This design was run with a modified .lib file in place of the original IHP SG13G2 PDK's. Gate delays, capacitances and power were changed (see the excerpt below), so these are not the results of the original IHP SG13G2. The PDK's .lef, .gds and wire RC files are unchanged.

--- src/rtl/npc_btb.sv ---
// npc_btb: fetch-stage next-PC unit for the pipelined MIPS CPU.
//
// Owns the F-stage PC register and predicts the next fetch address from a
// direct-mapped branch target buffer whose conditional-branch entries carry
// 2-bit saturating counters. Branch/jump resolutions arriving from D train
// the buffer and, on a wrong prediction, redirect fetch at the next edge.
//
// Ports:
//   clk             in   rising-edge clock
//   reset           in   asynchronous active-low reset
//   stall           in   hold pc_F this cycle (a redirect still wins)
//   pc_F            out  current fetch PC (registered)
//   pred_taken_F    out  prediction for the instruction at pc_F
//   pred_target_F   out  predicted target, 0 when not predicted taken
//   res_valid       in   a control-transfer instruction resolved in D
//   res_pc          in   PC of the resolved instruction
//   res_kind        in   00 branch, 01 j/jal, 10 jr/jalr, 11 ignored
//   res_taken       in   actual outcome (implied taken for jumps)
//   res_target      in   actual target
//   res_pred_taken  in   prediction carried down with the instruction
//   res_pred_target in   predicted target carried down with the instruction
//   mispredict      out  combinational; fetch redirected at the next edge
//   mispred_cnt     out  saturating count of mispredicts
module npc_btb #(
  parameter logic [31:0] PC_RESET   = 32'h0000_3000,
  parameter int          BTB_DEPTH  = 16,
  parameter logic [1:0]  CTR_INIT   = 2'b01,
  parameter bit          DELAY_SLOT = 1'b1
) (
  input  logic        clk,
  input  logic        reset,
  input  logic        stall,
  output logic [31:0] pc_F,
  output logic        pred_taken_F,
  output logic [31:0] pred_target_F,
  input  logic        res_valid,
  input  logic [31:0] res_pc,
  input  logic [1:0]  res_kind,
  input  logic        res_taken,
  input  logic [31:0] res_target,
  input  logic        res_pred_taken,
  input  logic [31:0] res_pred_target,
  output logic        mispredict,
  output logic [15:0] mispred_cnt
);

  localparam int          IDX_W    = $clog2(BTB_DEPTH);
  localparam int          TAG_W    = 30 - IDX_W;
  localparam logic [31:0] FALL_OFS = DELAY_SLOT ? 32'd8 : 32'd4;

  logic [BTB_DEPTH-1:0] r_valid;
  logic [TAG_W-1:0]     r_tag    [BTB_DEPTH];
  logic [31:0]          r_target [BTB_DEPTH];
  logic [1:0]           r_kind   [BTB_DEPTH];
  logic [1:0]           r_ctr    [BTB_DEPTH];

  logic [31:0] r_pc;
  logic [15:0] r_misCnt;

  logic [IDX_W-1:0] w_lkIdx;
  logic [TAG_W-1:0] w_lkTag;
  logic             w_lkHit;
  logic [IDX_W-1:0] w_resIdx;
  logic [TAG_W-1:0] w_resTag;
  logic             w_resHit;
  logic             w_effTaken;
  logic             w_update;
  logic [31:0]      w_nextPc;
  logic             w_unused;

  // Word-aligned PCs: the two low address bits never take part in lookup.
  assign w_unused = &{1'b0, pc_F[1:0], res_pc[1:0]};

  assign w_lkIdx  = r_pc[IDX_W+1:2];
  assign w_lkTag  = r_pc[31:IDX_W+2];
  assign w_resIdx = res_pc[IDX_W+1:2];
  assign w_resTag = res_pc[31:IDX_W+2];

  // Zero-latency lookup on the current fetch PC; jumps predict taken on any
  // hit, conditional branches only when the counter's upper bit is set.
  assign w_lkHit       = r_valid[w_lkIdx] && (r_tag[w_lkIdx] == w_lkTag);
  assign pred_taken_F  = w_lkHit && ((r_kind[w_lkIdx] != 2'b00) || r_ctr[w_lkIdx][1]);
  assign pred_target_F = pred_taken_F ? r_target[w_lkIdx] : 32'd0;
  assign pc_F          = r_pc;

  // Resolution side: jumps are always taken; reserved kind is a no-op.
  assign w_effTaken = res_taken || (res_kind != 2'b00);
  assign w_update   = res_valid && (res_kind != 2'b11);
  assign w_resHit   = r_valid[w_resIdx] && (r_tag[w_resIdx] == w_resTag);
  assign mispredict = w_update &&
                      ((w_effTaken != res_pred_taken) ||
                       (w_effTaken && (res_target != res_pred_target)));

  // A redirect outranks stall so a flushed pipeline never refetches the
  // wrong path; otherwise follow the prediction or fall through.
  always_comb begin
    w_nextPc = r_pc + 32'd4;
    if (mispredict) begin
      w_nextPc = w_effTaken ? res_target : (res_pc + FALL_OFS);
    end else if (stall) begin
      w_nextPc = r_pc;
    end else if (pred_taken_F) begin
      w_nextPc = pred_target_F;
    end
  end

  // PC register and saturating mispredict counter.
  always_ff @(posedge clk or negedge reset) begin
    if (!reset) begin
      r_pc     <= PC_RESET;
      r_misCnt <= 16'd0;
    end else begin
      r_pc <= w_nextPc;
      if (mispredict && (r_misCnt != 16'hFFFF)) begin
        r_misCnt <= r_misCnt + 16'd1;
      end
    end
  end

  assign mispred_cnt = r_misCnt;

  // Valid bits are the only BTB state that needs clearing: every update,
  // hit or allocation, leaves the addressed entry valid.
  always_ff @(posedge clk or negedge reset) begin
    if (!reset) begin
      r_valid <= '0;
    end else if (w_update) begin
      r_valid[w_resIdx] <= 1'b1;
    end
  end

  // Entry payload. Writes land at the edge, so a lookup of the same index in
  // the updating cycle still sees the old contents.
  always_ff @(posedge clk) begin
    if (w_update) begin
      if (w_resHit) begin
        if (res_kind == 2'b00) begin
          if (res_taken) begin
            r_target[w_resIdx] <= res_target;
            if (r_ctr[w_resIdx] != 2'b11) begin
              r_ctr[w_resIdx] <= r_ctr[w_resIdx] + 2'b01;
            end
          end else if (r_ctr[w_resIdx] != 2'b00) begin
            r_ctr[w_resIdx] <= r_ctr[w_resIdx] - 2'b01;
          end
        end else begin
          r_target[w_resIdx] <= res_target;
        end
      end else begin
        r_tag[w_resIdx]    <= w_resTag;
        r_target[w_resIdx] <= res_target;
        r_kind[w_resIdx]   <= res_kind;
        r_ctr[w_resIdx]    <= w_effTaken ? 2'b10 : CTR_INIT;
      end
    end
  end

endmodule
--- config.mk ---
export PLATFORM = ihp-sg13g2
export DESIGN_NAME = npc_btb
export DESIGN_NICKNAME = d
export VERILOG_FILES = /design/src/rtl/npc_btb.sv
export SDC_FILE = /design/constraint.sdc
export NUM_CORES = 1
export LEC_CHECK = 0
export BUFFER_PORTS_ARGS = -buffer_cell sg13g2_buf_2
export CAP_MARGIN = 20
export CORE_AREA = 22 22 432 435
export DETAILED_ROUTE_END_ITERATION = 8
export DIE_AREA = 0 0 454 457
export LIB_FILES = /design/modified/sg13g2_stdcell_typ_1p20V_25C.lib
export PLACE_DENSITY = 0.8
export SLEW_MARGIN = 20
export SYNTH_ARGS = -nofsm -noshare
export SYNTH_HDL_FRONTEND = slang
export SYNTH_SLANG_ARGS = --single-unit
--- constraint.sdc ---
create_clock -name clk -period 2.19 [get_ports clk]
set_input_delay 0.1095 -clock clk [delete_from_list [all_inputs] [get_ports clk]]
set_output_delay 0.1095 -clock clk [all_outputs]
set_load 0.005 [all_outputs]
--- ihp-sg13g2_excerpts/config.mk ---
# Excerpt of ihp-sg13g2/config.mk
# A value set with ?= is a default, which the design's own settings replace.
export DONT_USE_CELLS += \
sg13g2_lgcp_1 \
sg13g2_sighold \
sg13g2_slgcp_1 \
sg13g2_dfrbp_2
export IO_PLACER_V ?= Metal2
export IO_PLACER_H ?= Metal3
export CORE_MARGIN ?= 17.5
export PLACE_DENSITY ?= 0.65
export MIN_ROUTING_LAYER    ?= Metal2
export MAX_ROUTING_LAYER    ?= Metal5
--- ihp-sg13g2_excerpts/tech.lef ---
# Excerpt of ihp-sg13g2/lef/sg13g2_tech.lef
LAYER Metal1
  TYPE ROUTING ;
  DIRECTION HORIZONTAL ;
  PITCH 0.42 ;
  WIDTH 0.16 ;
END Metal1
LAYER Metal2
  TYPE ROUTING ;
  DIRECTION VERTICAL ;
  PITCH 0.48 ;
  WIDTH 0.20 ;
END Metal2
LAYER Metal3
  TYPE ROUTING ;
  DIRECTION HORIZONTAL ;
  PITCH 0.42 ;
  WIDTH 0.20 ;
END Metal3
LAYER Metal4
  TYPE ROUTING ;
  DIRECTION VERTICAL ;
  PITCH 0.48 ;
  WIDTH 0.20 ;
END Metal4
LAYER Metal5
  TYPE ROUTING ;
  DIRECTION HORIZONTAL ;
  PITCH 0.42 ;
  WIDTH 0.20 ;
END Metal5
# Excerpt of ihp-sg13g2/lef/sg13g2_stdcell.lef
SITE CoreSite
  CLASS CORE ;
  SIZE 0.48 BY 3.78 ;
END CoreSite
--- ihp-sg13g2_excerpts/setRC.tcl ---
# Excerpt of ihp-sg13g2/setRC.tcl
# Resistance in kohm and capacitance in pF, per um of wire. Final timing uses extracted values instead.
set_layer_rc -layer Metal2 -resistance 2.53519E-03 -capacitance 1.69121E-04
set_layer_rc -layer Metal3 -resistance 1.54329E-03 -capacitance 1.82832E-04
set_layer_rc -layer Metal4 -resistance 6.31424E-04 -capacitance 1.66454E-04
set_layer_rc -layer Metal5 -resistance 6.84051E-04 -capacitance 8.57431E-05
set_wire_rc -signal -resistance 2.07259E-03 -capacitance 1.73072E-04
set_wire_rc -clock -resistance 2.48603E-03 -capacitance 1.44812E-04
--- ihp-sg13g2_excerpts/modified/cells.lib ---
/* modified .lib (not the original values) */
/* An excerpt, not the whole library; the values are the modified ones that the flow read. It holds,
   for a selection of cell families, the type with the most instances after synthesis of run 1. Some
   cells of the worst setup path after synthesis of run 1 are included. Delay tables are given for
   some arcs of that path, cut to the rows and columns near its slews and loads. Where several
   tables fit an arc's edges, the slowest sets its delay; tables that set no delay on this path are
   left out. The other tables are samples, cut to their first index points. Everything else is left
   out. */
/* /design/modified/sg13g2_stdcell_typ_1p20V_25C.lib (modified) */
library (sg13g2_stdcell_typ_1p20V_25C) {
  delay_model : table_lookup;
  capacitive_load_unit (1,pf);
  leakage_power_unit : "1pW";
  time_unit : "1ns";
  voltage_unit : "1V";
  nom_voltage : 1.2;
  power_lut_template (POWER_7x7ds1) {
    variable_1 : input_transition_time;
    variable_2 : total_output_net_capacitance;
  }
  lu_table_template (TIMING_DELAY_7x7ds1) {
    variable_1 : input_net_transition;
    variable_2 : total_output_net_capacitance;
  }
  power_lut_template (passive_POWER_7x1ds1) {
    variable_1 : input_transition_time;
  }
  cell (sg13g2_a21oi_1) {
    area : 9.072;
    cell_leakage_power : 81.2787;
    pin (Y) {
      direction : "output";
      function : "!((A1*A2)+B1)";
      timing () {
        related_pin : "A1";
        timing_sense : negative_unate;
        timing_type : combinational;
        cell_rise (TIMING_DELAY_7x7ds1) {
          index_1 ("0.0186, 0.0966, 0.174");
          index_2 ("0.001, 0.0234");
          values ( \
            "0.0450338, 0.171555", \
            "0.0697419, 0.202716", \
            "0.0832671, 0.228914" \
          );
        }
      }
    }
    pin (A1) {
      direction : "input";
      capacitance : 0.00409893;
    }
    pin (A2) {
      direction : "input";
      capacitance : 0.00414731;
    }
    pin (B1) {
      direction : "input";
      capacitance : 0.00391447;
    }
  }
  cell (sg13g2_and2_1) {
    area : 9.072;
    cell_leakage_power : 101.831;
    pin (X) {
      direction : "output";
      function : "(A*B)";
      timing () {
        related_pin : "A";
        timing_sense : positive_unate;
        timing_type : combinational;
        cell_rise (TIMING_DELAY_7x7ds1) {
          index_1 ("0.0186, 0.0966, 0.174");
          index_2 ("0.001, 0.0234");
          values ( \
            "0.0550269, 0.112118", \
            "0.0817444, 0.139643", \
            "0.0992771, 0.157862" \
          );
        }
      }
    }
    pin (A) {
      direction : "input";
      capacitance : 0.00284767;
    }
    pin (B) {
      direction : "input";
      capacitance : 0.00284045;
    }
  }
  cell (sg13g2_buf_1) {
    area : 7.2576;
    cell_leakage_power : 73.9124;
    pin (X) {
      direction : "output";
      function : "A";
    }
    pin (A) {
      direction : "input";
      capacitance : 0.00228602;
    }
  }
  cell (sg13g2_buf_4) {
    area : 14.5152;
    pin (X) {
      direction : "output";
      function : "A";
      timing () {
        related_pin : "A";
        timing_sense : positive_unate;
        timing_type : combinational;
        cell_rise (TIMING_DELAY_7x7ds1) {
          index_1 ("0.0186, 0.0966, 0.174");
          index_2 ("0.001, 0.0936, 0.156");
          values ( \
            "0.0496039, 0.10253, 0.133346", \
            "0.0787934, 0.132548, 0.163203", \
            "0.0994483, 0.154934, 0.185471" \
          );
        }
      }
    }
    pin (A) {
      direction : "input";
      capacitance : 0.00373917;
    }
  }
  cell (sg13g2_dfrbpq_1) {
    area : 48.9888;
    cell_leakage_power : 576.883;
    pin (Q) {
      direction : "output";
      function : "IQ";
      timing () {
        related_pin : "CLK";
        timing_sense : non_unate;
        timing_type : rising_edge;
        cell_rise (TIMING_DELAY_7x7ds1) {
          index_1 ("0.0186, 0.0966, 0.174");
          index_2 ("0.001, 0.0234");
          values ( \
            "0.165691, 0.234849", \
            "0.205516, 0.275284", \
            "0.232725, 0.302365" \
          );
        }
      }
    }
    pin (CLK) {
      direction : "input";
      capacitance : 0.00351749;
      internal_power () {
        rise_power (passive_POWER_7x1ds1) {
          index_1 ("0.0186, 0.0966");
          values ( \
            "0.0204366, 0.0197219" \
          );
        }
      }
    }
    pin (D) {
      direction : "input";
      capacitance : 0.00180292;
    }
    pin (RESET_B) {
      direction : "input";
      capacitance : 0.00646006;
    }
    ff (IQ,IQN) {
      clear : "RESET_B'";
      clocked_on : "CLK";
      next_state : "D";
    }
  }
  cell (sg13g2_inv_1) {
    area : 5.4432;
    cell_leakage_power : 71.8236;
    pin (Y) {
      direction : "output";
      function : "!(A)";
      timing () {
        related_pin : "A";
        timing_sense : negative_unate;
        timing_type : combinational;
        cell_rise (TIMING_DELAY_7x7ds1) {
          index_1 ("0.0186, 0.0966, 0.174");
          index_2 ("0.001, 0.0234");
          values ( \
            "0.0146009, 0.0602768", \
            "0.0282817, 0.0904391", \
            "0.0351161, 0.114331" \
          );
        }
      }
    }
    pin (A) {
      direction : "input";
      capacitance : 0.0030395;
    }
  }
  cell (sg13g2_mux2_1) {
    area : 18.144;
    cell_leakage_power : 194.608;
    pin (X) {
      direction : "output";
      function : "(!S*A0)+(S*A1)";
      internal_power () {
        related_pin : "S";
        rise_power (POWER_7x7ds1) {
          index_1 ("0.0186, 0.0966, 0.174");
          index_2 ("0.001, 0.0234, 0.039");
          values ( \
            "0.0112552, 0.0117271, 0.0117612", \
            "0.0111419, 0.0115899, 0.0116624", \
            "0.0111032, 0.0114635, 0.0115398" \
          );
        }
      }
    }
    pin (A0) {
      direction : "input";
      capacitance : 0.00358691;
    }
    pin (A1) {
      direction : "input";
      capacitance : 0.00372115;
    }
    pin (S) {
      direction : "input";
      capacitance : 0.0065149;
    }
  }
  cell (sg13g2_mux4_1) {
    area : 38.1024;
    pin (X) {
      direction : "output";
      function : "(A0*(!S0*!S1))+(A1*(S0*!S1))+(A2*(!S0*S1))+(A3*(S0*S1))";
      timing () {
        related_pin : "A3";
        timing_sense : positive_unate;
        timing_type : combinational;
        cell_fall (TIMING_DELAY_7x7ds1) {
          index_1 ("0.0186, 0.0966, 0.174");
          index_2 ("0.001, 0.0234");
          values ( \
            "0.11157, 0.164184", \
            "0.131448, 0.183971", \
            "0.147645, 0.200522" \
          );
        }
      }
    }
    pin (A0) {
      direction : "input";
      capacitance : 0.0035893;
    }
    pin (A1) {
      direction : "input";
      capacitance : 0.00356006;
    }
    pin (A2) {
      direction : "input";
      capacitance : 0.00358755;
    }
    pin (A3) {
      direction : "input";
      capacitance : 0.00366722;
    }
    pin (S0) {
      direction : "input";
      capacitance : 0.0106409;
    }
    pin (S1) {
      direction : "input";
      capacitance : 0.00647328;
    }
  }
  cell (sg13g2_nand2_1) {
    area : 7.2576;
    cell_leakage_power : 73.9335;
    pin (Y) {
      direction : "output";
      function : "!(A*B)";
      timing () {
        related_pin : "B";
        timing_sense : negative_unate;
        timing_type : combinational;
        cell_rise (TIMING_DELAY_7x7ds1) {
          index_1 ("0.0186, 0.0966");
          index_2 ("0.001, 0.0234");
          values ( \
            "0.0174762, 0.0595564", \
            "0.0344762, 0.0880922" \
          );
        }
      }
    }
    pin (A) {
      direction : "input";
      capacitance : 0.00328996;
    }
    pin (B) {
      direction : "input";
      capacitance : 0.00339506;
    }
  }
  cell (sg13g2_nor2_1) {
    area : 7.2576;
    cell_leakage_power : 75.4604;
    pin (Y) {
      direction : "output";
      function : "!(A+B)";
      timing () {
        related_pin : "A";
        timing_sense : negative_unate;
        timing_type : combinational;
        cell_rise (TIMING_DELAY_7x7ds1) {
          index_1 ("0.0186, 0.0966, 0.174");
          index_2 ("0.001, 0.0234");
          values ( \
            "0.0486596, 0.200584", \
            "0.0761083, 0.236686", \
            "0.0910229, 0.268187" \
          );
        }
      }
    }
    pin (A) {
      direction : "input";
      capacitance : 0.00316231;
    }
    pin (B) {
      direction : "input";
      capacitance : 0.00303582;
    }
  }
  cell (sg13g2_o21ai_1) {
    area : 9.072;
    cell_leakage_power : 141.837;
    pin (Y) {
      direction : "output";
      function : "!((A1+A2)*B1)";
      timing () {
        related_pin : "A1";
        timing_sense : negative_unate;
        timing_type : combinational;
        cell_rise (TIMING_DELAY_7x7ds1) {
          index_1 ("0.0186, 0.0966, 0.174");
          index_2 ("0.001, 0.0234");
          values ( \
            "0.051468, 0.172193", \
            "0.0734182, 0.197145", \
            "0.0876907, 0.218499" \
          );
        }
      }
      internal_power () {
        related_pin : "B1";
        rise_power (POWER_7x7ds1) {
          index_1 ("0.0186, 0.0966, 0.174");
          index_2 ("0.001, 0.0234, 0.039");
          values ( \
            "0.00224398, 0.00292447, 0.00291437", \
            "0.00204077, 0.00261173, 0.00266336", \
            "0.00223724, 0.00242005, 0.00260073" \
          );
        }
      }
    }
    pin (A1) {
      direction : "input";
      capacitance : 0.00397843;
    }
    pin (A2) {
      direction : "input";
      capacitance : 0.00394191;
    }
    pin (B1) {
      direction : "input";
      capacitance : 0.00378736;
    }
  }
  cell (sg13g2_or2_1) {
    area : 9.072;
    cell_leakage_power : 81.5754;
    pin (X) {
      direction : "output";
      function : "(A+B)";
      timing () {
        related_pin : "B";
        timing_sense : positive_unate;
        timing_type : combinational;
        cell_fall (TIMING_DELAY_7x7ds1) {
          index_1 ("0.0186, 0.0966");
          index_2 ("0.001, 0.0234");
          values ( \
            "0.0756943, 0.1327", \
            "0.10382, 0.161586" \
          );
        }
      }
    }
    pin (A) {
      direction : "input";
      capacitance : 0.0037525;
    }
    pin (B) {
      direction : "input";
      capacitance : 0.00349162;
    }
  }
  cell (sg13g2_tiehi) {
    area : 7.2576;
    cell_leakage_power : 33.0977;
    pin (L_HI) {
      direction : "output";
      function : "1";
    }
  }
  cell (sg13g2_xnor2_1) {
    area : 14.5152;
    cell_leakage_power : 241.511;
    pin (Y) {
      direction : "output";
      function : "!(A^B)";
    }
    pin (A) {
      direction : "input";
      capacitance : 0.00764563;
    }
    pin (B) {
      direction : "input";
      capacitance : 0.0069201;
    }
  }
  cell (sg13g2_xor2_1) {
    area : 14.5152;
    pin (X) {
      direction : "output";
      function : "(A^B)";
      timing () {
        related_pin : "B";
        timing_sense : positive_unate;
        timing_type : combinational;
        when : "!A";
        cell_fall (TIMING_DELAY_7x7ds1) {
          index_1 ("0.0186, 0.0966, 0.174");
          index_2 ("0.001, 0.0234, 0.039");
          values ( \
            "0.0534366, 0.0936382, 0.116864", \
            "0.0740375, 0.115192, 0.138617", \
            "0.0880658, 0.130256, 0.153962" \
          );
        }
      }
    }
    pin (A) {
      direction : "input";
      capacitance : 0.00781357;
    }
    pin (B) {
      direction : "input";
      capacitance : 0.00698443;
    }
  }
}
The following results are with the modified .lib, not the original.
# == Use of the excerpt's cells after synthesis of run 1 ==
# synth_cell_usage
cell,count,total_area_um2
dfrbpq_1,1056,51732.2
mux2_1,921,16710.6
mux4_1,353,13450.1
nand2_1,311,2257.1
o21ai_1,271,2458.5
buf_1,263,1908.7
nor2_1,114,827.4
buf_4,89,1291.9
xnor2_1,82,1190.2
and2_1,75,680.4
a21oi_1,59,535.2
xor2_1,55,798.3
or2_1,34,308.4
inv_1,34,185.1
tiehi,1,7.3
other types (21),553,5956.8
all cells,4271,100298.3

# == Slew, load and delay along the worst setup path after synthesis of run 1 ==
# Ideal clock, no wire load.
# synth_launch
kind,input-to-reg
port_arrival_ns,0.1095
# synth_path_arcs
cell,arc,edges,input_transition_ns,load_cap_pF,cell_delay_ns
buf_2,A to X,rise to rise,0.0000,0.0381,0.0726
buf_8,A to X,rise to rise,0.0608,0.0809,0.0755
buf_4,A to X,rise to rise,0.0381,0.1058,0.1160
buf_4,A to X,rise to rise,0.0834,0.1145,0.1378
mux4_1,S0 to X,rise to fall,0.0897,0.0036,0.1562
mux4_1,A3 to X,fall to fall,0.0263,0.0069,0.1273
xor2_1,B to X,fall to fall,0.0334,0.0037,0.0623
or4_1,B to X,fall to fall,0.0362,0.0035,0.1732
or4_1,D to X,fall to fall,0.0384,0.0070,0.1500
or2_1,B to X,fall to fall,0.0483,0.0026,0.0905
buf_2,A to X,fall to fall,0.0241,0.0203,0.0627
buf_4,A to X,fall to fall,0.0306,0.0316,0.0626
nand2_1,B to Y,fall to rise,0.0273,0.0027,0.0226
buf_2,A to X,rise to rise,0.0206,0.0248,0.0655
buf_4,A to X,rise to rise,0.0430,0.0658,0.0959
mux2_1,S to X,rise to fall,0.0567,0.0018,0.1022
# synth_path_end
arrival_ns,1.6826
required_time_ns,2.0646
path_slack_ns,0.3820

The following results are with the modified .lib, not the original.
==> results.sh, run 1 <==
export IMPL_cpPeakStageDelay_ns=0.27
export IMPL_grt_first_pass_wirelength_um=351000
export IMPL_peakVddDrop_mv=30.2
export IMPL_worst_slack_ns=-0.116
export IMPL_fmax_ghz=0.434
export IMPL_drc=0
export IMPL_fill_cells=6329
export IMPL_tritoncts="built"
export IMPL_report_final_setup_viol=37
export IMPL_powerDensity_nw_per_um2=867
export IMPL_maxCapViolCount=0
export IMPL_cts_htree_levels=5
export IMPL_regArea_um2=51700
export IMPL_numCtsBuffers=181
export IMPL_grtUsageTotal_pct=14.9
export IMPL_via_per_inst=6.78
export IMPL_die_w_um=454
export IMPL_critical_path_cell_chain="buf_8, buf_16, buf_16, nand2_2, nor3_1, nor4_2, a221oi_1, buf_2, nand4_1, nor4_2, buf_2, nand2_2, inv_4, buf_8, buf_16, buf_2, and2_1, buf_2"
export IMPL_gp_congestion=0.603
export IMPL_die_h_um=457
export IMPL_drv_fanout=1
export IMPL_drive_gt1_share_pct=13.7
export IMPL_violations="max-fanout violations, negative setup slack"
export IMPL_grt_overflow_total=0
export IMPL_tightest_slew_ns=0.488
export IMPL_clkLatencyLatePin_ns=0.28
export IMPL_cts_root_buffer="buf_16"
export IMPL_syn_area_um2=100000
export IMPL_portBuffers=185
export IMPL_ys_ff_latch=1056
export IMPL_stdcell_count=5996
export IMPL_area_growth_pct=23.5
export IMPL_cts_reportedPaths_clkPinSlew_ns=0.02
export IMPL_first_pass_iters=5
export IMPL_wire_per_inst_um=41.1
export IMPL_rsz0062_at_grt="yes"
export IMPL_hpwlAfterDp_um=188000
export IMPL_hold_violations=0
export IMPL_dp_cells=5712
export IMPL_ys_seq_area_share_pct=51.6
export IMPL_wl_um=247000
export IMPL_crit_required_ns=2.08
export IMPL_min_period_ns=2.31
export IMPL_whs_ns=0.0892
export IMPL_taps=0
export IMPL_drtIter0Drc=3275
export IMPL_crit_path_max_fanout=8
export IMPL_critPathMostFrequentCell="buf_2"
export IMPL_cts_sinks=1056
export IMPL_synth_ff_type="dfrbpq_1"
export IMPL_initial_core_util_pct=59.4
export IMPL_end_kind="output port"
export IMPL_status="finished, violations left"
export IMPL_syn_avg_cell_area_um2=23.5
export IMPL_dpl_cell_area_um2=113000
export IMPL_skew_ns=0.0124
export IMPL_ys_types=36
export IMPL_worstSetupStartpointType="flip-flop"
export IMPL_p_leak_nw=2740
export IMPL_finalMaxSlewViolations=0
export IMPL_antennaDiodeCount=0
export IMPL_synthCells=4271
export IMPL_max_slew_margin_pct=80.5
export IMPL_cp_top_family="simple AND/OR/NAND/NOR gates"
export IMPL_antenna_found_initial=0
export IMPL_cpMaxStageDelayCell="nor4_2"
export IMPL_grt_max_degree=17
export IMPL_cp_num_buf_inv=10
export IMPL_ys_warn_count=1
export IMPL_power_mw=107
export IMPL_grt_pass1_vias=40900
export IMPL_ant_nets=0
export IMPL_setup_tns_ns=-2.74
export IMPL_hold_path_class="in -> reg"
export IMPL_core_area_um2=169000
export IMPL_pin_count=186
export IMPL_arrival_ns=2.20
export IMPL_rows=109
export IMPL_nets=6098
export IMPL_vias=40600
export IMPL_dieArea_um2=207000
export IMPL_critPathKind="reg -> out"
export IMPL_multi_input_comb_area_um2=43700
export IMPL_design_area_um2=124000
export IMPL_timing_final_crit_share_pct=105
export IMPL_clk_path_buf_depth=4
==> layer usage <==
layer	part of all wire [%]	GRT usage, %	up-vias	wire length (um)
Metal4	7.2	1.69	66	17800
Metal2	49	35.8	19500	121000
Metal3	44	23.5	1923	108000
Metal5	0.26	0	-	644
Metal1	-	-	19200	-
==> sequential cells by signal, indices dropped and copies added, names as in the netlist <==
register / count
mispred_cnt: 16
r_valid: 16
r_ctr: 32
r_tag: 416
r_kind: 32
r_target: 512
pc_F: 32
==> report_power, final <==
part	switching (mW)	internal [mW]
clock network	6.65	23.2
registers	2.44	59.2
logic	6.29	9.68
==> worst register-to-register path: stages, from the launching register on <==
cell and delay, ns:
dfrbpq_2 0.20, buf_8 0.07, buf_16 0.06, buf_16 0.05
nand2_2 0.11, nor3_1 0.18, nor4_2 0.11, a221oi_1 0.18
buf_2 0.10, nand4_1 0.12, nor4_2 0.27, buf_2 0.11
buf_1 0.10, buf_8 0.08, buf_1 0.06, a22oi_1 0.07
a221oi_1 0.12, a21oi_1 0.10
==> synthesized netlist by cell type, types with 6 or more instances <==
| cell type | instances | share of area, % |
|---|---|---|
| nand2b_1 | 52 | 0.47 |
| buf_8 | 14 | 0.33 |
| nand4_1 | 34 | 0.37 |
| o21ai_1 | 271 | 2.5 |
| buf_4 | 89 | 1.3 |
| nor2_1 | 114 | 0.82 |
| xor2_1 | 55 | 0.80 |
| or4_1 | 8 | 0.12 |
| inv_1 | 34 | 0.18 |
| buf_1 | 263 | 1.9 |
| and4_1 | 14 | 0.20 |
| or3_1 | 20 | 0.25 |
| nand2_1 | 311 | 2.3 |
| or2_1 | 34 | 0.31 |
| and2_1 | 75 | 0.68 |
| nand3_1 | 47 | 0.43 |
| nor2b_1 | 20 | 0.18 |
| a21o_1 | 7 | 0.089 |
| nor4_1 | 25 | 0.27 |
| dfrbpq_1 | 1056 | 52 |
| a22oi_1 | 46 | 0.50 |
| nand3b_1 | 11 | 0.14 |
| a21oi_1 | 59 | 0.53 |
| buf_2 | 149 | 1.3 |
| and3_1 | 6 | 0.076 |
| mux2_1 | 921 | 17 |
| a221oi_1 | 37 | 0.54 |
| xnor2_1 | 82 | 1.2 |
| mux4_1 | 353 | 13 |
| nor3_1 | 54 | 0.49 |
==> final cells by class <==
class | instances | share of cell area (%)
Timing Repair Buffer | 1065 | 10.2
Sequential cell | 1056 | 41.8
Multi-Input combinational cell | 2661 | 35.2
Inverter | 37 | 0.173
Clock buffer | 185 | 6.77
Tie cell | 992 | 5.81
==> cells in the final DEF, fill, tap and decap left out, drive strengths merged <==
cell,count
tiehi,992
xor2,55
nand4,34
mux2,921
inv,37
or3,20
and3,6
a22oi,46
mux4,353
dfrbpq,1056
a21o,7
nor3,55
or2,34
o21ai,271
nand3,47
nand2b,52
xnor2,82
a221oi,37
nand2,311
buf,1209
nor2,116
nor4,27
and2,75
or4,8
nand3b,11
a21oi,59
nor2b,20
dlygate4sd3,41
and4,14
==> kinds of logic (layout without fill, tap and decap cells) <==
logic type,after synthesis,count (layout),synth area share [%]
other,1,992,0.00724
XOR/XNOR,137,137,1.98
buffers and inverters,553,1287,5.12
AO/OA/AOI/OAI,420,420,4.11
multiplexers,1274,1274,30.1
flip-flops,1056,1056,51.6
AND/OR/NAND/NOR,830,830,7.13
==> metrics by stage <==
| stage | utilization, % | setup slack (ns) |
|---|---|---|
| 6_report | 73.3 | -0.116 |
| 5_1_grt | 73.3 | -0.247 |
| 4_1_cts | 73.1 | -0.0224 |
| 3_5_place_dp | 67.2 | -0.0675 |
| 3_3_place_gp | 67.2 | -0.0757 |
| 2_1_floorplan | - | 0.382 |
==> path summary, 6_finish.rpt <==
| kind | depth (start not counted) | slack [ns] | start | endpoint |
|---|---|---|---|---|
| min in group asynchronous | 1 | 0.12 | reset | pc_F[1] |
| worst min-delay path | 3 | 0.09 | res_pc[31] | r_tag[0][25] |
| worst min register to register | 1 | 0.29 | mispred_cnt[5] | mispred_cnt[5] |
| worst max-delay path | 18 | -0.12 | pc_F[3] | pred_target_F[4] |
| worst max register to register | 17 | -0.02 | pc_F[3] | pc_F[19] |
| max in group asynchronous | 3 | 1.62 | reset | r_valid[1] |
==> timing repair <==
| action | CTS | global route |
|---|---|---|
| hold buffers | 38 | 3 |
| resized for setup | 127 | 33 |
| hold endpoints to repair | 86 | 10 |
| setup buffers | 46 | 22 |
| pin swaps | 31 | 21 |
| setup endpoints to repair | 52 | 51 |
Note: power is estimated with default switching activity, not from simulation.
==> run 2: changes to the inputs <==
- CORE_AREA: 22 22 432 435 -> 22 22 512 369
- DIE_AREA: 0 0 454 457 -> 0 0 534 391
- clock period: 2.19 -> 2.8 ns (I/O delays scaled with it)
The following results are with the modified .lib, not the original.
==> run 2 against run 1 <==
  * The run ends with max-fanout violations unresolved
  * Critical path depth is 1 lower
  * Register-to-register slack better by 0.40 ns
  * Design area is 3.5% lower
  * Core utilization is 2.4 points lower
==> results.sh, run 2 (synthesis results as in run 1) <==
export IMPL_portBuffers=185
export IMPL_p_leak_nw=2790
export IMPL_rows=91
export IMPL_grtUsageTotal_pct=14.4
export IMPL_top_regs="r_target x512, r_tag x416"
export IMPL_grt_pass1_vias=40400
export IMPL_gp_congestion=0.616
export IMPL_peakVddDrop_mv=13.8
export IMPL_cts_root_buffer="buf_16"
export IMPL_crit_start="pc_F[3]"
export IMPL_violations="max-fanout violations"
export IMPL_tritoncts="built"
export IMPL_critPathKind="reg -> out"
export IMPL_skew_ns=0.0334
export IMPL_end_kind="output port"
export IMPL_core_area_um2=168000
export IMPL_initial_core_util_pct=59.6
export IMPL_regMostFlops="r_target"
export IMPL_wire_per_inst_um=41.1
export IMPL_timing_final_crit_share_pct=95.8
export IMPL_cts_sinks=1056
export IMPL_crit_path_max_fanout=8
export IMPL_whs_ns=0.0793
export IMPL_drv_fanout=1
export IMPL_via_per_inst=6.70
export IMPL_fin_util_pct=71.0
export IMPL_vias=39100
export IMPL_worstSetupStartpointType="flip-flop"
export IMPL_drtIter0Drc=2703
export IMPL_fill_cells=6744
export IMPL_antenna_found_initial=0
export IMPL_grt_overflow_total=0
export IMPL_hold_path_class="in -> reg"
export IMPL_finalMaxSlewViolations=0
export IMPL_powerDensity_nw_per_um2=695
export IMPL_crit_required_ns=2.66
export IMPL_r2r_cells=16
export IMPL_fmax_ghz=0.373
export IMPL_hold_violations=0
export IMPL_drc=0
export IMPL_clk_path_buf_depth=4
export IMPL_status="finished, violations left"
export IMPL_max_slew_margin_pct=80.4
export IMPL_wl_um=240000
export IMPL_arrival_ns=2.54
export IMPL_cts_htree_levels=5
export IMPL_ant_nets=0
export IMPL_drive_gt1_share_pct=10.1
export IMPL_die_h_um=391
export IMPL_maxCapViolCount=0
export IMPL_first_pass_iters=5
export IMPL_crit_end="pred_target_F[28]"
export IMPL_nets=5943
export IMPL_ff2ff_setup_slack_ns=0.38
export IMPL_antennaDiodeCount=0
export IMPL_dieArea_um2=209000
export IMPL_die_w_um=534
export IMPL_tightest_slew_ns=0.493
export IMPL_numCtsBuffers=181
export IMPL_final_common_cell="dfrbpq_1"
export IMPL_min_period_ns=2.68
export IMPL_clkLatencyLatePin_ns=0.30
export IMPL_grt_max_degree=17
export IMPL_hpwlAfterDp_um=185000
export IMPL_report_final_setup_viol=0
export IMPL_area_growth_pct=19.2
export IMPL_largest_register_ffs=512
export IMPL_final_cell_mix="dfrbpq_1 (1,053), tiehi (992), mux2_1 (921)"
export IMPL_grt_first_pass_wirelength_um=341000
export IMPL_cts_reportedPaths_clkPinSlew_ns=0.02
export IMPL_pin_count=186
export IMPL_r2r_end="pc_F[28]"
export IMPL_taps=0
export IMPL_r2r_start="pc_F[3]"
## run 2: worst min path at each step
stage                     cells past startpoint         endpoint      startpoint  slack [ns]
after floorplan                               0   mispred_cnt[0]           reset        0.24
after global placement                        2     r_tag[2][10]    r_tag[2][10]        0.28
after detailed placement                      1   mispred_cnt[2]  mispred_cnt[2]        0.28
after CTS                                     2     r_tag[11][1]       res_pc[7]      0.0001
after global routing                          2  r_target[13][2]   res_target[2]      0.0004
final                                         2     r_tag[6][19]      res_pc[25]        0.08
## run 2: per-layer routing
metal / wire, um / vias up / share of wire, % / GRT usage, %
Metal5: 1860 / - / 0.78 / 0.276
Metal4: 12500 / 96 / 5.2 / 0.940
Metal1: - / 18800 / - / -
Metal2: 106000 / 18600 / 44 / 30.5
Metal3: 120000 / 1585 / 50 / 26.3
## run 2: critical path, stage by stage (launching register included)
cell and delay [ns]:
dfrbpq_2 0.19, buf_8 0.06, buf_1 0.06, buf_1 0.14
nor3_1 0.22, nor3_1 0.11, buf_1 0.12, o21ai_1 0.18
nand3_1 0.11, or4_1 0.21, nor4_1 0.17, buf_1 0.10
nand2_1 0.06, inv_2 0.07, buf_2 0.12, buf_1 0.13
and2_1 0.11, buf_2 0.06
## run 2: layout make-up
cell class / instances / area, um^2 / area share, %
tie cells: 992 / 7200 / 6.02
clock buffers: 185 / 8390 / 7.02
multi-input cells: 2661 / 43500 / 36.4
repair buffers: 910 / 8540 / 7.14
inverters: 37 / 207 / 0.173
flip-flops and latches: 1056 / 51700 / 43.3
## run 2: power breakdown
group / internal, mW / switching, mW
Clock: 18.1 / 5.27
Sequential: 46.3 / 1.94
Combinational: 6.71 / 4.71
## run 2: stage by stage
| step | power, mW | worst slack [ns] | instance area (um^2) | setup TNS [ns] | cells |
|---|---|---|---|---|---|
| after global placement | 59.0 | 0.107 | 110000 | 0 | 5613 |
| final | 83.1 | 0.118 | 120000 | 0 | 5841 |
| after global routing | 84.2 | -0.00849 | 120000 | -0.00920 | 5841 |
| after floorplan | 56.4 | 0.962 | 107000 | 0 | 5262 |
| after CTS | 82.7 | 0.0273 | 119000 | 0 | 5831 |
| after detailed placement | 59.3 | 0.149 | 110000 | 0 | 5613 |
## run 2: what timing repair did
action	in CTS	in global routing
setup buffers	1	3
endpoints found under the hold margin	75	9
hold buffers	32	7
resized for setup	3	14
pin swaps	1	1
endpoints found under the setup margin	27	30
==> run 3: changes to the inputs <==
- CELL_PAD_IN_SITES_DETAIL_PLACEMENT: unset -> 0
- CELL_PAD_IN_SITES_GLOBAL_PLACEMENT: unset -> 1
- CORE_AREA: 22 22 512 369 -> 22 22 525 377
- DIE_AREA: 0 0 534 391 -> 0 0 547 399
- PLACE_DENSITY: 0.8 -> unset
- PLACE_DENSITY_LB_ADDON: unset -> 0.1
The following results are with the modified .lib, not the original.
==> run 3 against run 2 <==
  * The run still ends with max-fanout violations unresolved
  * Via count fell by 3.5%
  * Worst hold slack improved by 0.0020 ns
  * Sequential cell count unchanged
  * Critical path depth up 2
  * Final cell count decreased by 0.24%
  * Sequential share of layout area barely moved
  * Highest routed layer unchanged
==> results.sh, run 3 (synthesis results as in run 1) <==
export IMPL_worstSetupStartpointType="flip-flop"
export IMPL_skew_ns=0.0222
export IMPL_ant_nets=0
export IMPL_via_per_inst=6.48
export IMPL_first_pass_iters=5
export IMPL_wl_metal2_um=110000
export IMPL_r2r_cells=18
export IMPL_critPathKind="reg -> out"
export IMPL_p_leak_nw=3050
export IMPL_end_kind="output port"
export IMPL_portBuffers=185
export IMPL_timing_final_crit_share_pct=93.7
export IMPL_min_period_ns=2.62
export IMPL_max_slew_margin_pct=78.8
export IMPL_drtIter0Drc=2171
export IMPL_rsz0062_at_grt="no"
export IMPL_nets=5929
export IMPL_largest_register_ffs=512
export IMPL_metal4_length_um=6120
export IMPL_arrival_ns=2.48
export IMPL_cts_htree_levels=5
export IMPL_drv_fanout=1
export IMPL_gp_congestion=0.523
export IMPL_fin_util_pct=67.6
export IMPL_crit_path_max_fanout=8
export IMPL_place_ws_ns=0.313
export IMPL_r2r_end="pc_F[4]"
export IMPL_tightest_slew_ns=0.532
export IMPL_clk_path_buf_depth=4
export IMPL_drive_gt1_share_pct=10.8
export IMPL_core_area_um2=177000
export IMPL_design_area_um2=119000
export IMPL_drc=0
export IMPL_grt_first_pass_wirelength_um=342000
export IMPL_ff2ff_setup_slack_ns=0.44
export IMPL_cts_root_buffer="buf_16"
export IMPL_powerDensity_nw_per_um2=695
export IMPL_rows=93
export IMPL_pin_count=186
export IMPL_regMostFlops="r_target"
export IMPL_wl_um=242000
export IMPL_antenna_found_initial=0
export IMPL_grt_max_degree=17
export IMPL_die_h_um=399
export IMPL_setup_tns_ns=0
export IMPL_wire_per_inst_um=41.5
export IMPL_hpwlAfterDp_um=189000
export IMPL_area_growth_pct=19.1
export IMPL_r2r_start="pc_F[3]"
export IMPL_peakVddDrop_mv=42.1
export IMPL_fmax_ghz=0.381
export IMPL_clkLatencyLatePin_ns=0.29
export IMPL_violations="max-fanout violations"
export IMPL_antennaDiodeCount=0
export IMPL_die_w_um=547
export IMPL_metal3_length_um=125000
export IMPL_hold_path_class="in -> reg"
export IMPL_dpl_cell_area_um2=110000
export IMPL_vias=37800
export IMPL_status="finished, violations left"
export IMPL_final_cell_mix="dfrbpq_1 (1,052), tiehi (992), mux2_1 (921)"
export IMPL_crit_end="pred_target_F[1]"
export IMPL_worst_slack_ns=0.177
export IMPL_numCtsBuffers=181
export IMPL_top_regs="r_target x512, r_tag x416"
export IMPL_tritoncts="built"
export IMPL_hold_violations=0
export IMPL_crit_start="pc_F[3]"
export IMPL_grt_overflow_total=0
export IMPL_final_common_cell="dfrbpq_1"
export IMPL_finalMaxSlewViolations=0
export IMPL_cts_reportedPaths_clkPinSlew_ns=0.02
export IMPL_crit_required_ns=2.66
export IMPL_taps=0
export IMPL_grtUsageTotal_pct=14.0
export IMPL_maxCapViolCount=0
export IMPL_grt_pass1_vias=40100
export IMPL_dieArea_um2=218000
export IMPL_report_final_setup_viol=0
export IMPL_initial_core_util_pct=56.8
export IMPL_cts_sinks=1056
==> run 3: power breakdown <==
group	switching [mW]	internal (mW)	total, mW
logic	4.72	6.72	11.4
clock network	5.29	18.1	23.4
registers	1.87	46.3	48.1
total	11.9	71.1	83.0
==> run 3: through the flow <==
stage,cells,hold WS [ns],total power [mW]
after floorplan,5262,0.243,56.4
after global placement,5602,0.280,59.3
after detailed placement,5602,0.283,59.5
after CTS,5816,0.00185,82.8
after global routing,5827,0.00880,84.4
final,5827,0.0814,83.0
==> run 3: how the worst min path moves through the flow <==
| stage | from | end | slack, ns | depth (start not counted) |
|---|---|---|---|---|
| finish | res_pc[12] | r_tag[0][6] | 0.08 | 2 |
| floorplan | reset | mispred_cnt[0] | 0.24 | 0 |
| global route | res_pc[12] | r_tag[0][6] | 0.009 | 2 |
| detailed placement | r_tag[2][10] | r_tag[2][10] | 0.28 | 2 |
| global placement | r_tag[2][10] | r_tag[2][10] | 0.28 | 2 |
| CTS | res_pc[12] | r_tag[0][6] | 0.002 | 2 |
==> run 3: final cells by class <==
cell class / instances / area (um^2)
fill: 7696 / 57200
sequential: 1056 / 51700
timing repair buffer: 896 / 8450
inverter: 37 / 207
clock buffer: 185 / 8390
multi-input combinational: 2661 / 43500
tie: 992 / 7200
==> run 3: critical path, stage by stage, from the launching register on <==
cell	delay, ns
dfrbpq_2	0.23
buf_2	0.10
buf_4	0.09
buf_2	0.13
buf_2	0.13
mux4_1	0.07
nand2b_1	0.07
o21ai_1	0.08
a221oi_1	0.27
buf_1	0.10
xnor2_1	0.06
nand3_1	0.09
nor4_2	0.12
buf_1	0.12
nand2_1	0.07
inv_2	0.08
buf_1	0.13
buf_2	0.10
and2_1	0.08
buf_2	0.05
==> run 3: per-layer routing <==
metal,vias up,global-route usage [%],part of all wire [%]
Metal5,-,0.251,0.54
Metal4,41,0.199,2.5
Metal3,795,26.5,52
Metal2,18100,29.2,45
Metal1,18800,-,-
==> run 3: timing repair <==
| action | in CTS | in global routing |
|---|---|---|
| setup endpoints to repair | 9 | 33 |
| pin swaps | 2 | 4 |
| hold endpoints to repair | 53 | 14 |
| hold buffers | 29 | 6 |
| setup buffers | 0 | 5 |
| resized for setup | 2 | 16 |
